--- config.mk ---
export PLATFORM = asap7
export DESIGN_NAME = instr_enc
export DESIGN_NICKNAME = d
export VERILOG_FILES = /design/src/rtl/instr_enc.sv
export SDC_FILE = /design/constraint.sdc
export NUM_CORES = 1
export LEC_CHECK = 0
export BUFFER_PORTS_ARGS = -buffer_cell BUFx4_ASAP7_75t_R
export CAP_MARGIN = 20
export CORE_UTILIZATION = 49
export CORNER = BC
export DETAILED_ROUTE_END_ITERATION = 8
export GPL_ROUTABILITY_DRIVEN = 0
export PLACE_DENSITY = 0.77
export SYNTH_ARGS = -nofsm -noshare
export SYNTH_HDL_FRONTEND = slang
export SYNTH_SLANG_ARGS = --single-unit
--- constraint.sdc ---
# times in ps, capacitances in fF
create_clock -name clk -period 280 [get_ports clk]
set_input_delay 56 -clock clk [delete_from_list [all_inputs] [get_ports clk]]
set_output_delay 56 -clock clk [all_outputs]
set_load 1 [all_outputs]
--- src/rtl/instr_enc.sv ---
// RV32 instruction encoder: packs decoded fields into instruction words, range-checks
// immediates and expands LI into LUI+ADDI, with valid/ready handshakes on both sides.
module instr_enc (
    input  logic        clk,
    input  logic        rst,
    input  logic        in_valid,
    output logic        in_ready,
    input  logic [2:0]  in_fmt,
    input  logic [6:0]  in_opcode,
    input  logic [4:0]  in_rd,
    input  logic [4:0]  in_rs1,
    input  logic [4:0]  in_rs2,
    input  logic [2:0]  in_funct3,
    input  logic [6:0]  in_funct7,
    input  logic [31:0] in_imm,
    output logic        out_valid,
    input  logic        out_ready,
    output logic [31:0] out_instr,
    output logic        out_err,
    output logic [15:0] count_instr
);
    localparam logic [6:0]  OP_IMM = 7'b0010011;
    localparam logic [6:0]  OP_LUI = 7'b0110111;
    localparam logic [31:0] NOP    = 32'h0000_0013;

    typedef enum logic [1:0] {EMPTY, FULL, FULL_LI} state_t;

    state_t      state_q, state_d;
    logic [31:0] out_instr_q, out_instr_d;
    logic [31:0] pend_q, pend_d;
    logic        out_err_q, out_err_d;
    logic [15:0] count_q, count_d;

    logic        in_hs, out_hs;
    logic        fits12, fits13, fits21;
    logic [11:0] lo;
    logic [19:0] hi;
    logic [31:0] new_word, li_addi;
    logic        new_err, new_two;

    assign out_valid   = (state_q != EMPTY);
    assign in_ready    = (state_q == EMPTY) | ((state_q == FULL) & out_ready);
    assign in_hs       = in_valid & in_ready;
    assign out_hs      = out_valid & out_ready;
    assign out_instr   = out_instr_q;
    assign out_err     = out_err_q;
    assign count_instr = count_q;

    // An immediate fits an N-bit signed field when all bits above N-1 match the sign bit.
    assign fits12 = (in_imm[31:11] == '0) | (in_imm[31:11] == '1);
    assign fits13 = (in_imm[31:12] == '0) | (in_imm[31:12] == '1);
    assign fits21 = (in_imm[31:20] == '0) | (in_imm[31:20] == '1);
    assign lo     = in_imm[11:0];
    // ADDI sign-extends lo, so the upper part must absorb the borrow from bit 11.
    assign hi     = in_imm[31:12] + {19'd0, in_imm[11]};

    always_comb begin
        new_word = NOP;
        new_err  = 1'b0;
        new_two  = 1'b0;
        li_addi  = {lo, in_rd, 3'b000, in_rd, OP_IMM};
        case (in_fmt)
            3'd0: new_word = {in_funct7, in_rs2, in_rs1, in_funct3, in_rd, in_opcode};
            3'd1: begin
                new_word = {in_imm[11:0], in_rs1, in_funct3, in_rd, in_opcode};
                new_err  = ~fits12;
            end
            3'd2: begin
                new_word = {in_imm[11:5], in_rs2, in_rs1, in_funct3, in_imm[4:0], in_opcode};
                new_err  = ~fits12;
            end
            3'd3: begin
                new_word = {in_imm[12], in_imm[10:5], in_rs2, in_rs1, in_funct3,
                            in_imm[4:1], in_imm[11], in_opcode};
                new_err  = ~fits13 | in_imm[0];
            end
            3'd4: begin
                new_word = {in_imm[31:12], in_rd, in_opcode};
                new_err  = (in_imm[11:0] != 12'd0);
            end
            3'd5: begin
                new_word = {in_imm[20], in_imm[10:1], in_imm[11], in_imm[19:12], in_rd, in_opcode};
                new_err  = ~fits21 | in_imm[0];
            end
            3'd6: begin
                if (fits12) begin
                    new_word = {lo, 5'd0, 3'b000, in_rd, OP_IMM};
                end else begin
                    new_word = {hi, in_rd, OP_LUI};
                    new_two  = (lo != 12'd0);
                end
            end
            default: new_err = 1'b1;
        endcase
    end

    always_comb begin
        state_d     = state_q;
        out_instr_d = out_instr_q;
        out_err_d   = out_err_q;
        pend_d      = pend_q;
        count_d     = out_hs ? count_q + 16'd1 : count_q;
        case (state_q)
            FULL_LI: begin
                if (out_hs) begin
                    out_instr_d = pend_q;
                    out_err_d   = 1'b0;
                    state_d     = FULL;
                end
            end
            default: begin
                if (in_hs) begin
                    out_instr_d = new_word;
                    out_err_d   = new_err;
                    pend_d      = li_addi;
                    state_d     = new_two ? FULL_LI : FULL;
                end else if (out_hs) begin
                    state_d = EMPTY;
                end
            end
        endcase
    end

    always_ff @(posedge clk) begin
        if (rst) begin
            state_q     <= EMPTY;
            out_instr_q <= 32'd0;
            out_err_q   <= 1'b0;
            pend_q      <= 32'd0;
            count_q     <= 16'd0;
        end else begin
            state_q     <= state_d;
            out_instr_q <= out_instr_d;
            out_err_q   <= out_err_d;
            pend_q      <= pend_d;
            count_q     <= count_d;
        end
    end
endmodule

==> results.sh, run 1 <==
export IMPL_grt_pass1_vias=4968
export IMPL_synth_flop_cell="DFFHQNx1"
export IMPL_ys_seq_elements=69
export IMPL_dpl_hpwl_um=1150
export IMPL_ctsHoldBuffers=0
export IMPL_vias=5325
export IMPL_hold_path_class="input pin to register"
export IMPL_max_freq_mhz=4050
export IMPL_ctsResizeCount=0
export IMPL_clock_skew_ps=3.26
export IMPL_total_power_w=0.000927
export IMPL_worstPathMaxFanout=7
export IMPL_ys_warn_count=1
export IMPL_wl_per_cell_um=2.17
export IMPL_num_rows=41
export IMPL_syn2layout_area_growth_pct=24.7
export IMPL_ys_types=30
export IMPL_slew_violations=0
export IMPL_routed_wl_m4_um=168
export IMPL_intPower_w=0.000656
export IMPL_r2r_end="count_instr[15]"
export IMPL_io_buffers=121
export IMPL_synth_fp_nets=578
export IMPL_cpPeakStageDelay_ps=51
export IMPL_worst_ep_arrival_time_ps=294
export IMPL_drc=0
export IMPL_syn_cell_area_sq_um=61.6
export IMPL_reg2reg_depth=6
export IMPL_rsz0062_at_grt="false"
export IMPL_overflow=0
export IMPL_r2r_start="state_q[0]"
export IMPL_die_y_um=13.2
export IMPL_cts_tree="done"
export IMPL_clockBufferDepth=2
export IMPL_synth_seq_area_share_pct=32.6
export IMPL_ys_async_sr_fraction_pct=0
export IMPL_switching_share_pct=29.2
export IMPL_setup_worst_path_start="state_q[0]"
export IMPL_powerDensity_nw_per_um2=12100
export IMPL_fin_hold_ws_ps=21.9
export IMPL_worst_pin_slew_ps=93.7
export IMPL_num_antenna_cells=0
export IMPL_hold_path_startpoint="rst"
export IMPL_status="finished, final reports clean"
export IMPL_viasPerCell=7.59
export IMPL_end_kind="register"
export IMPL_clk_pin_slew_ps=19
export IMPL_grt_start_max_net_pins=49
export IMPL_dr_pass1_iters=4
export IMPL_clock_root_buffer="BUFx4"
export IMPL_fin_setup_tns_ps=0
export IMPL_ir_drop_uv=7320
export IMPL_min_period_ps=247
export IMPL_path_cells="AND2x4, OR5x1, OR5x1, OR5x1, XNOR2x1, AND2x4"
export IMPL_maxSlewHeadroom_pct=70.7
export IMPL_hold_violations=0
export IMPL_pwr_share_clk_pct=30.2
export IMPL_critPathKind="register to register"
export IMPL_nets=686
export IMPL_postCtsSetupRepairBufs=0
export IMPL_endpoint="count_instr[15]"
export IMPL_seqPwrFrac_pct=44.8
export IMPL_cap_violations=0
export IMPL_min_period_over_period_pct=88.2
export IMPL_critPathLaunchType="register"
export IMPL_synthCells=507
export IMPL_critPathBufInv=0
export IMPL_fin_util_pct=62.1
export IMPL_cpMostUsedCell="OR5x1"
export IMPL_clock_latency_ps=49
export IMPL_die_area_sq_um=175
export IMPL_track_usage_pct=10.8
export IMPL_wl_um=1520
export IMPL_power_leakage_nw=48.9
export IMPL_grt_pass1_wl_um=2420
export IMPL_path_delay_family="simple AND/OR/NAND/NOR gates"
export IMPL_drtAntennaViolNets=0
export IMPL_final_cells=702
export IMPL_p_comb_share_pct=25.0
export IMPL_dp_cells=686
export IMPL_reg2reg_slack_ps=33
export IMPL_dr_wl_m3_um=695
export IMPL_ios=122
export IMPL_cp_depth=6
export IMPL_initial_core_util_pct=49.8
export IMPL_worstPathRequired_ps=328
export IMPL_fillCellCount=682
export IMPL_htreeDepth=3
export IMPL_cts_sinks=69
export IMPL_cp_slowest_cell="DFFHQNx1"
export IMPL_coreArea_sq_um=124
export IMPL_m2Wirelength_um=567
export IMPL_cts_buffers=9
export IMPL_avgSynthCellArea_sq_um=0.122
export IMPL_drive_gt1_share_pct=43.9
export IMPL_die_w_um=13.2
export IMPL_drt_iter0_markers=132
export IMPL_p_sw_w=0.000271
export IMPL_finalSetupViolCount=0
[area by class of cell]
| cell class | instances | area [sq um] | area share, % |
|---|---|---|---|
| clock inverter | 5 | 0.700 | 0.910 |
| clock buffer | 11 | 1.27 | 1.65 |
| tap | 82 | 2.39 | 3.11 |
| multi-input combinational | 334 | 36.0 | 46.8 |
| timing repair buffer | 130 | 13.3 | 17.3 |
| sequential | 69 | 20.1 | 26.2 |
| inverter | 71 | 3.11 | 4.04 |
[sequential cells by signal, indices dropped and copies added (netlist names)]
name / flops
out_instr: 32
pend_q: 18
count_instr: 16
state_q: 2
out_err: 1
[per-layer routing]
layer	track usage [%]	part of all wire (%)	vias to the layer above
M1	-	-	2037
M2	24.5	37	2763
M3	19.9	46	419
M4	3.82	11	102
M5	4.85	5.7	2
M6	0	0	2
M7	0.229	0.066	-
[placed cells by master (no fill, tap or decap), drive strengths merged]
master | netlist | routed
OR5 | 5 | 5
AO221 | 12 | 12
AND5 | 1 | 1
AND2 | 20 | 20
AND4 | 12 | 12
DFFHQN | 69 | 69
CKINVDC | 0 | 1
AO21 | 25 | 25
OAI21 | 4 | 4
AO32 | 17 | 17
OA21 | 35 | 35
BUF | 33 | 141
AND3 | 30 | 30
XNOR2 | 5 | 5
NOR2 | 11 | 11
MAJ | 1 | 1
INV | 71 | 75
OR2 | 18 | 18
XOR2 | 12 | 12
AO22 | 23 | 23
AOI21 | 7 | 7
OA211 | 35 | 35
AOI22 | 11 | 11
OR3 | 10 | 10
AOI211 | 1 | 1
AO222 | 1 | 1
NAND2 | 30 | 30
OR4 | 8 | 8
[logic make-up (layout without fill, tap and decap cells)]
logic type / Yosys count / in the layout / synth area share [%]
xor+xnor: 17 / 17 / 4.45
fa+ha+maj: 1 / 1 / 0.213
compound gates: 171 / 171 / 32.2
buf+inv: 104 / 217 / 8.99
flops: 69 / 69 / 32.6
simple gates: 145 / 145 / 21.5
[worst register-to-register path: stages, from the launching register on]
cell and delay, ps:
DFFHQNx1 51, AND2x4 23, OR5x1 45, OR5x1 51, OR5x1 43, XNOR2x1 19
AND2x4 14
[synthesized netlist by cell type, types with 5 or more instances]
library cell	count	area (sq um)
AND3x1	30	2.62
NOR2x1	11	0.962
BUFx2	31	2.26
NAND2x1	30	2.62
AO32x1	17	1.98
OA21x2	35	3.57
AO21x1	25	2.19
AND4x1	12	1.22
XOR2x2	12	1.92
OR3x1	10	0.875
AO22x1	23	3.02
OR2x2	18	1.57
INVx1	71	3.11
OR4x1	8	0.816
AND2x2	18	1.57
AOI21x1	7	0.816
OA211x2	35	4.08
AO221x1	12	1.75
AOI22x1	11	1.60
DFFHQNx1	69	20.1
OR5x1	5	0.583
[worst min-delay path by stage]
stage / endpoint / slack, ps / cells after the start
6_report: pend_q[4] / 22 / 2
3_3_place_gp: pend_q[4] / 36 / 1
3_5_place_dp: pend_q[4] / 36 / 1
4_1_cts: pend_q[4] / 22 / 2
5_1_grt: pend_q[4] / 21 / 2
2_1_floorplan: pend_q[4] / 35 / 1
[per-stage QoR]
step	instance area, sq um	setup WS, ps
6_report	76.9	33.1
5_1_grt	76.9	26.2
4_1_cts	76.9	32.9
3_5_place_dp	74.9	10.2
3_3_place_gp	74.9	12.4
2_1_floorplan	61.6	32.1
[power by group through the flow]
stage | registers [W] | clock network (W) | logic, W
6_report | 0.000415 | 0.000280 | 0.000232
5_1_grt | 0.000416 | 0.000294 | 0.000241
4_1_cts | 0.000415 | 0.000282 | 0.000231
3_5_place_dp | 0.000429 | 0 | 0.000230
3_3_place_gp | 0.000429 | 0 | 0.000229
2_1_floorplan | 0.000427 | 0 | 0.000145
(Power assumes the default switching activity.)
==> inputs of run 2 (changes only) <==
--- a/config.mk
+++ b/config.mk
@@ -9,9 +9,11 @@
 export CAP_MARGIN = 20
 export CORE_UTILIZATION = 49
 export CORNER = BC
+export CTS_BUF_LIST = BUFx16f_ASAP7_75t_R
 export DETAILED_ROUTE_END_ITERATION = 8
 export GPL_ROUTABILITY_DRIVEN = 0
 export PLACE_DENSITY = 0.77
+export RECOVER_POWER = 50
 export SYNTH_ARGS = -nofsm -noshare
 export SYNTH_HDL_FRONTEND = slang
 export SYNTH_SLANG_ARGS = --single-unit
==> run 2 against run 1 <==
Net effect: worst setup slack got worse by 2.0 ps; clock skew decreased by 0.94 ps; via count is 0.49% higher; largest power group is now clock; critical endpoint unchanged; worst hold slack improved by 15 ps; highest routed layer is now M5.
==> results.sh, run 2 (synthesis gave the netlist of run 1 again) <==
export IMPL_busiest_layer="M2"
export IMPL_initial_core_util_pct=49.8
export IMPL_m2Wirelength_um=562
export IMPL_power_leakage_nw=50.8
export IMPL_mostFrequentLayoutCell="BUFx4"
export IMPL_min_period_ps=249
export IMPL_ctsHoldBuffers=0
export IMPL_cpPeakStageDelay_ps=51
export IMPL_cap_violations=0
export IMPL_r2r_end="count_instr[15]"
export IMPL_pwr_share_clk_pct=43.2
export IMPL_num_rows=41
export IMPL_cp_slowest_cell="OR5x1"
export IMPL_track_usage_pct=10.8
export IMPL_powerDensity_nw_per_um2=14600
export IMPL_fin_ws_ps=31.2
export IMPL_coreArea_sq_um=124
export IMPL_grt_pass1_vias=4979
export IMPL_post_place_ws_ps=10.2
export IMPL_viasPerCell=7.62
export IMPL_switching_share_pct=26.5
export IMPL_grt_pass1_wl_um=2430
export IMPL_clockBufferDepth=2
export IMPL_grt_util_m3_pct=20.0
export IMPL_clock_skew_ps=2.32
export IMPL_finalSetupViolCount=0
export IMPL_rsz0062_at_grt="false"
export IMPL_end_kind="register"
export IMPL_max_freq_mhz=4020
export IMPL_min_delay_path_depth=1
export IMPL_dr_wl_m3_um=704
export IMPL_cts_tree="done"
export IMPL_wl_per_cell_um=2.17
export IMPL_grt_start_max_net_pins=49
export IMPL_p_sw_w=0.000304
export IMPL_dpl_hpwl_um=1150
export IMPL_htreeDepth=3
export IMPL_critPathKind="register to register"
export IMPL_m2_usage_pct=24.8
export IMPL_holdPathEnd="pend_q[4]"
export IMPL_reg2reg_slack_ps=31
export IMPL_worstPathMaxFanout=7
export IMPL_clock_root_buffer="BUFx16f"
export IMPL_gr_usage_m4_pct=3.25
export IMPL_ctsResizeCount=0
export IMPL_p_comb_share_pct=20.2
export IMPL_overflow=0
export IMPL_path_cells="AND2x4, OR5x1, OR5x1, OR5x1, XNOR2x1, AND2x4"
export IMPL_die_w_um=13.2
export IMPL_drive_gt1_share_pct=43.9
export IMPL_vias=5351
export IMPL_io_buffers=121
export IMPL_seqPwrFrac_pct=36.5
export IMPL_intPower_w=0.000845
export IMPL_dr_pass1_iters=4
export IMPL_fin_setup_tns_ps=0
export IMPL_status="finished, final reports clean"
export IMPL_cpMostUsedCell="OR5x1"
export IMPL_die_y_um=13.2
export IMPL_drc=0
export IMPL_postCtsSetupRepairBufs=0
export IMPL_final_cell_area_sq_um=78.5
export IMPL_reg2reg_depth=6
export IMPL_path_delay_family="simple AND/OR/NAND/NOR gates"
export IMPL_clock_latency_ps=37
export IMPL_ios=122
export IMPL_hold_violations=0
export IMPL_wl_um=1520
export IMPL_slew_violations=0
export IMPL_num_antenna_cells=0
export IMPL_hold_path_startpoint="pend_q[4]"
export IMPL_most_common_layout_cells="BUFx4, INVx1, DFFHQNx1, OA21x2, OA211x2"
export IMPL_placed_cell_area_sq_um=74.9
export IMPL_critPathLaunchType="register"
export IMPL_largest_reg_flops=32
export IMPL_syn2layout_area_growth_pct=27.3
export IMPL_drt_iter0_markers=183
export IMPL_worstPathRequired_ps=312
export IMPL_hold_path_class="register to register"
export IMPL_drtAntennaViolNets=0
export IMPL_routed_wl_m4_um=170
export IMPL_maxSlewHeadroom_pct=52.4
export IMPL_min_period_over_period_pct=88.9
export IMPL_cts_buffers=9
export IMPL_r2r_start="state_q[0]"
export IMPL_ir_drop_uv=11800
export IMPL_fin_hold_ws_ps=36.5
export IMPL_die_area_sq_um=175
export IMPL_cts_sinks=69
export IMPL_critPathBufInv=0
export IMPL_nets=686
export IMPL_clk_pin_slew_ps=9
export IMPL_worst_ep_arrival_time_ps=281
export IMPL_worst_pin_slew_ps=152
[run 2: changes by cell type in the layout (fill, tap and decap cells not counted)]
| cell | delta |
|---|---|
| BUFx4 | -10 |
| BUFx16f | +9 |
| BUFx2 | +3 |
| INVx2 | +2 |
| BUFx12 | -1 |
| BUFx3 | -1 |
| BUFx4f | -1 |
| BUFx6f | -1 |
[run 2: worst max-delay path by stage]
stage / to / cells past startpoint / startpoint / slack [ps]
after floorplan: out_instr[30] / 8 / in_imm[11] / 32
after global placement: count_instr[15] / 7 / out_ready / 12
after detailed placement: count_instr[15] / 7 / out_ready / 10
after CTS: count_instr[15] / 6 / state_q[0] / 30
after global routing: count_instr[15] / 6 / state_q[0] / 24
final: count_instr[15] / 6 / state_q[0] / 31
[run 2: layer usage]
layer,up-vias,share of wire [%]
M1,2036,-
M2,2779,37
M3,429,46
M4,107,11
M5,0,5.7
M6,0,0
M7,-,0
[run 2: worst reg2reg max path: cells and delay by family (launching register included)]
family | cells | stage delay, ps
flops | 1 | 48
xor+xnor | 1 | 19
simple gates | 5 | 177
[run 2: layout make-up]
class,count,area [sq um]
inverters,71,3.11
fillers,680,45.3
well taps,82,2.39
multi-input cells,334,36.0
repair buffers,130,13.2
clock inverters,7,0.816
clock buffers,9,2.89
flip-flops and latches,69,20.1
[run 2: power groups by stage]
| stage | sequential, W | combinational, W | clock, W |
|---|---|---|---|
| 2_1_floorplan | 0.000427 | 0.000145 | 0 |
| 3_3_place_gp | 0.000429 | 0.000229 | 0 |
| 3_5_place_dp | 0.000429 | 0.000230 | 0 |
| 4_1_cts | 0.000420 | 0.000231 | 0.000499 |
| 5_1_grt | 0.000421 | 0.000242 | 0.000513 |
| 6_report | 0.000420 | 0.000233 | 0.000497 |
[run 2: metrics by stage]
stage / util (%) / total power [W] / instances
6_report: 63.4 / 0.00115 / 702
3_5_place_dp: 60.5 / 0.000659 / 686
2_1_floorplan: - / 0.000573 / 507
3_3_place_gp: 60.5 / 0.000657 / 686
4_1_cts: 63.5 / 0.00115 / 702
5_1_grt: 63.4 / 0.00118 / 702
==> inputs of run 3 (changes only) <==
--- a/config.mk
+++ b/config.mk
@@ -7,12 +7,12 @@
 export LEC_CHECK = 0
 export BUFFER_PORTS_ARGS = -buffer_cell BUFx4_ASAP7_75t_R
 export CAP_MARGIN = 20
-export CORE_UTILIZATION = 49
+export CORE_UTILIZATION = 55
 export CORNER = BC
 export CTS_BUF_LIST = BUFx16f_ASAP7_75t_R
 export DETAILED_ROUTE_END_ITERATION = 8
 export GPL_ROUTABILITY_DRIVEN = 0
-export PLACE_DENSITY = 0.77
+export PLACE_DENSITY = 0.85
 export RECOVER_POWER = 50
 export SYNTH_ARGS = -nofsm -noshare
 export SYNTH_HDL_FRONTEND = slang
==> run 3 against run 2 <==
Net effect: register-to-register slack improved by 4 ps; non-clock buffer count unchanged; cell count decreased by 0.85%; clock skew increased by 0.58 ps; critical endpoint is now out_instr[25]; combinational power about the same; largest cell class unchanged; sequential share of layout area increased by 0.081 points; flip-flop and latch count unchanged; first-iteration DRC count decreased by 27%; worst hold slack about the same.
==> results.sh, run 3 (synthesis gave the netlist of run 1 again) <==
export IMPL_die_area_sq_um=158
export IMPL_dpl_hpwl_um=1130
export IMPL_hold_path_class="register to register"
export IMPL_syn2layout_area_growth_pct=26.9
export IMPL_wl_um=1530
export IMPL_slew_violations=0
export IMPL_drive_gt1_share_pct=43.9
export IMPL_drtAntennaViolNets=0
export IMPL_hold_violations=0
export IMPL_worstPathRequired_ps=312
export IMPL_end_kind="register"
export IMPL_clock_latency_ps=38
export IMPL_die_w_um=12.6
export IMPL_grt_pass1_wl_um=2450
export IMPL_nets=686
export IMPL_power_leakage_nw=51.0
export IMPL_rsz0062_at_grt="false"
export IMPL_coreArea_sq_um=108
export IMPL_htreeDepth=3
export IMPL_postCtsSetupRepairBufs=0
export IMPL_fin_setup_tns_ps=0
export IMPL_ir_drop_uv=7300
export IMPL_die_y_um=12.6
export IMPL_min_period_ps=245
export IMPL_fin_util_pct=72.4
export IMPL_grt_pass1_vias=5088
export IMPL_ctsResizeCount=0
export IMPL_clock_root_buffer="BUFx16f"
export IMPL_initial_core_util_pct=57.0
export IMPL_ios=122
export IMPL_num_antenna_cells=0
export IMPL_clock_skew_ps=2.90
export IMPL_maxSlewHeadroom_pct=47.7
export IMPL_status="finished, final reports clean"
export IMPL_viasPerCell=7.76
export IMPL_critPathKind="register to register"
export IMPL_clockBufferDepth=2
export IMPL_register_area_sq_um=20.1
export IMPL_grt_start_max_net_pins=49
export IMPL_worst_ep_arrival_time_ps=277
export IMPL_drc=0
export IMPL_vias=5402
export IMPL_finalSetupViolCount=0
export IMPL_cts_tree="done"
export IMPL_min_period_over_period_pct=87.4
export IMPL_max_freq_mhz=4090
export IMPL_cts_buffers=9
export IMPL_io_buffers=121
export IMPL_cts_sinks=69
export IMPL_critPathLaunchType="register"
export IMPL_most_common_layout_cells="BUFx4, INVx1, DFFHQNx1, OA21x2, OA211x2"
export IMPL_powerDensity_nw_per_um2=14900
export IMPL_multiInputGateArea_sq_um=36.0
export IMPL_drt_iter0_markers=134
export IMPL_num_rows=38
export IMPL_largest_reg_flops=32
export IMPL_clk_pin_slew_ps=9
export IMPL_dr_pass1_iters=4
export IMPL_fillCellCount=577
export IMPL_wl_per_cell_um=2.20
export IMPL_cap_violations=0
export IMPL_ctsHoldBuffers=0
export IMPL_worstPathMaxFanout=48
export IMPL_overflow=0
export IMPL_track_usage_pct=11.8
export IMPL_mostFrequentLayoutCell="BUFx4"
export IMPL_worst_pin_slew_ps=167
==> run 3: changes by cell type in the layout (fill, tap and decap cells not counted), sizes merged <==
cell / change
BUF: +1
CKINVDC: -1
==> run 3: where the power goes <==
part	internal, W	total (W)	switching, W
Combinational	0.000133	0.000232	0.0000987
Clock	0.000333	0.000515	0.000182
Sequential	0.000405	0.000421	0.0000154
Total	0.000872	0.00117	0.000296
==> run 3: path summary, 6_finish.rpt <==
path | from | to | slack, ps | depth (start not counted)
setup / recovery | state_q[1] | out_instr[25] | 35 | 6
hold reg to reg | pend_q[4] | pend_q[4] | 36 | 1
setup reg to reg | state_q[1] | out_instr[25] | 35 | 6
hold / removal | pend_q[4] | pend_q[4] | 36 | 1
==> run 3: final cells by class <==
type | instances | area share [%]
Multi-Input combinational cell | 334 | 46.0
Sequential cell | 69 | 25.7
Timing Repair Buffer | 130 | 16.8
Clock buffer | 10 | 4.10
Inverter | 71 | 3.97
Tap cell | 76 | 2.83
Clock inverter | 6 | 0.559
==> run 3: per-layer routing <==
metal	wire (um)	GRT usage [%]	part of all wire (%)
M6	0	0	0
M2	508	26.1	33
M5	66	4.15	4.3
M7	0	0	0
M4	221	4.19	14
M3	738	23.1	48
==> run 3: stage by stage <==
stage | area (sq um) | std cells | worst slack (ps) | total power [W] | hold slack [ps]
2_1_floorplan | 61.6 | 507 | 32.1 | 0.000573 | 34.9
3_3_place_gp | 74.7 | 680 | 9.19 | 0.000655 | 35.9
3_5_place_dp | 74.7 | 680 | 4.21 | 0.000658 | 36.1
4_1_cts | 78.3 | 696 | 37.2 | 0.00117 | 36.3
5_1_grt | 78.2 | 696 | 30.3 | 0.00119 | 38.0
6_report | 78.2 | 696 | 35.2 | 0.00117 | 36.4
==> run 3: critical path, stage by stage, from the launching register on <==
cell and delay (ps):
DFFHQNx1 54, NAND2x1 12, AO21x1 18, BUFx2 53, AO21x1 33, AO221x1 22, OA211x2 22
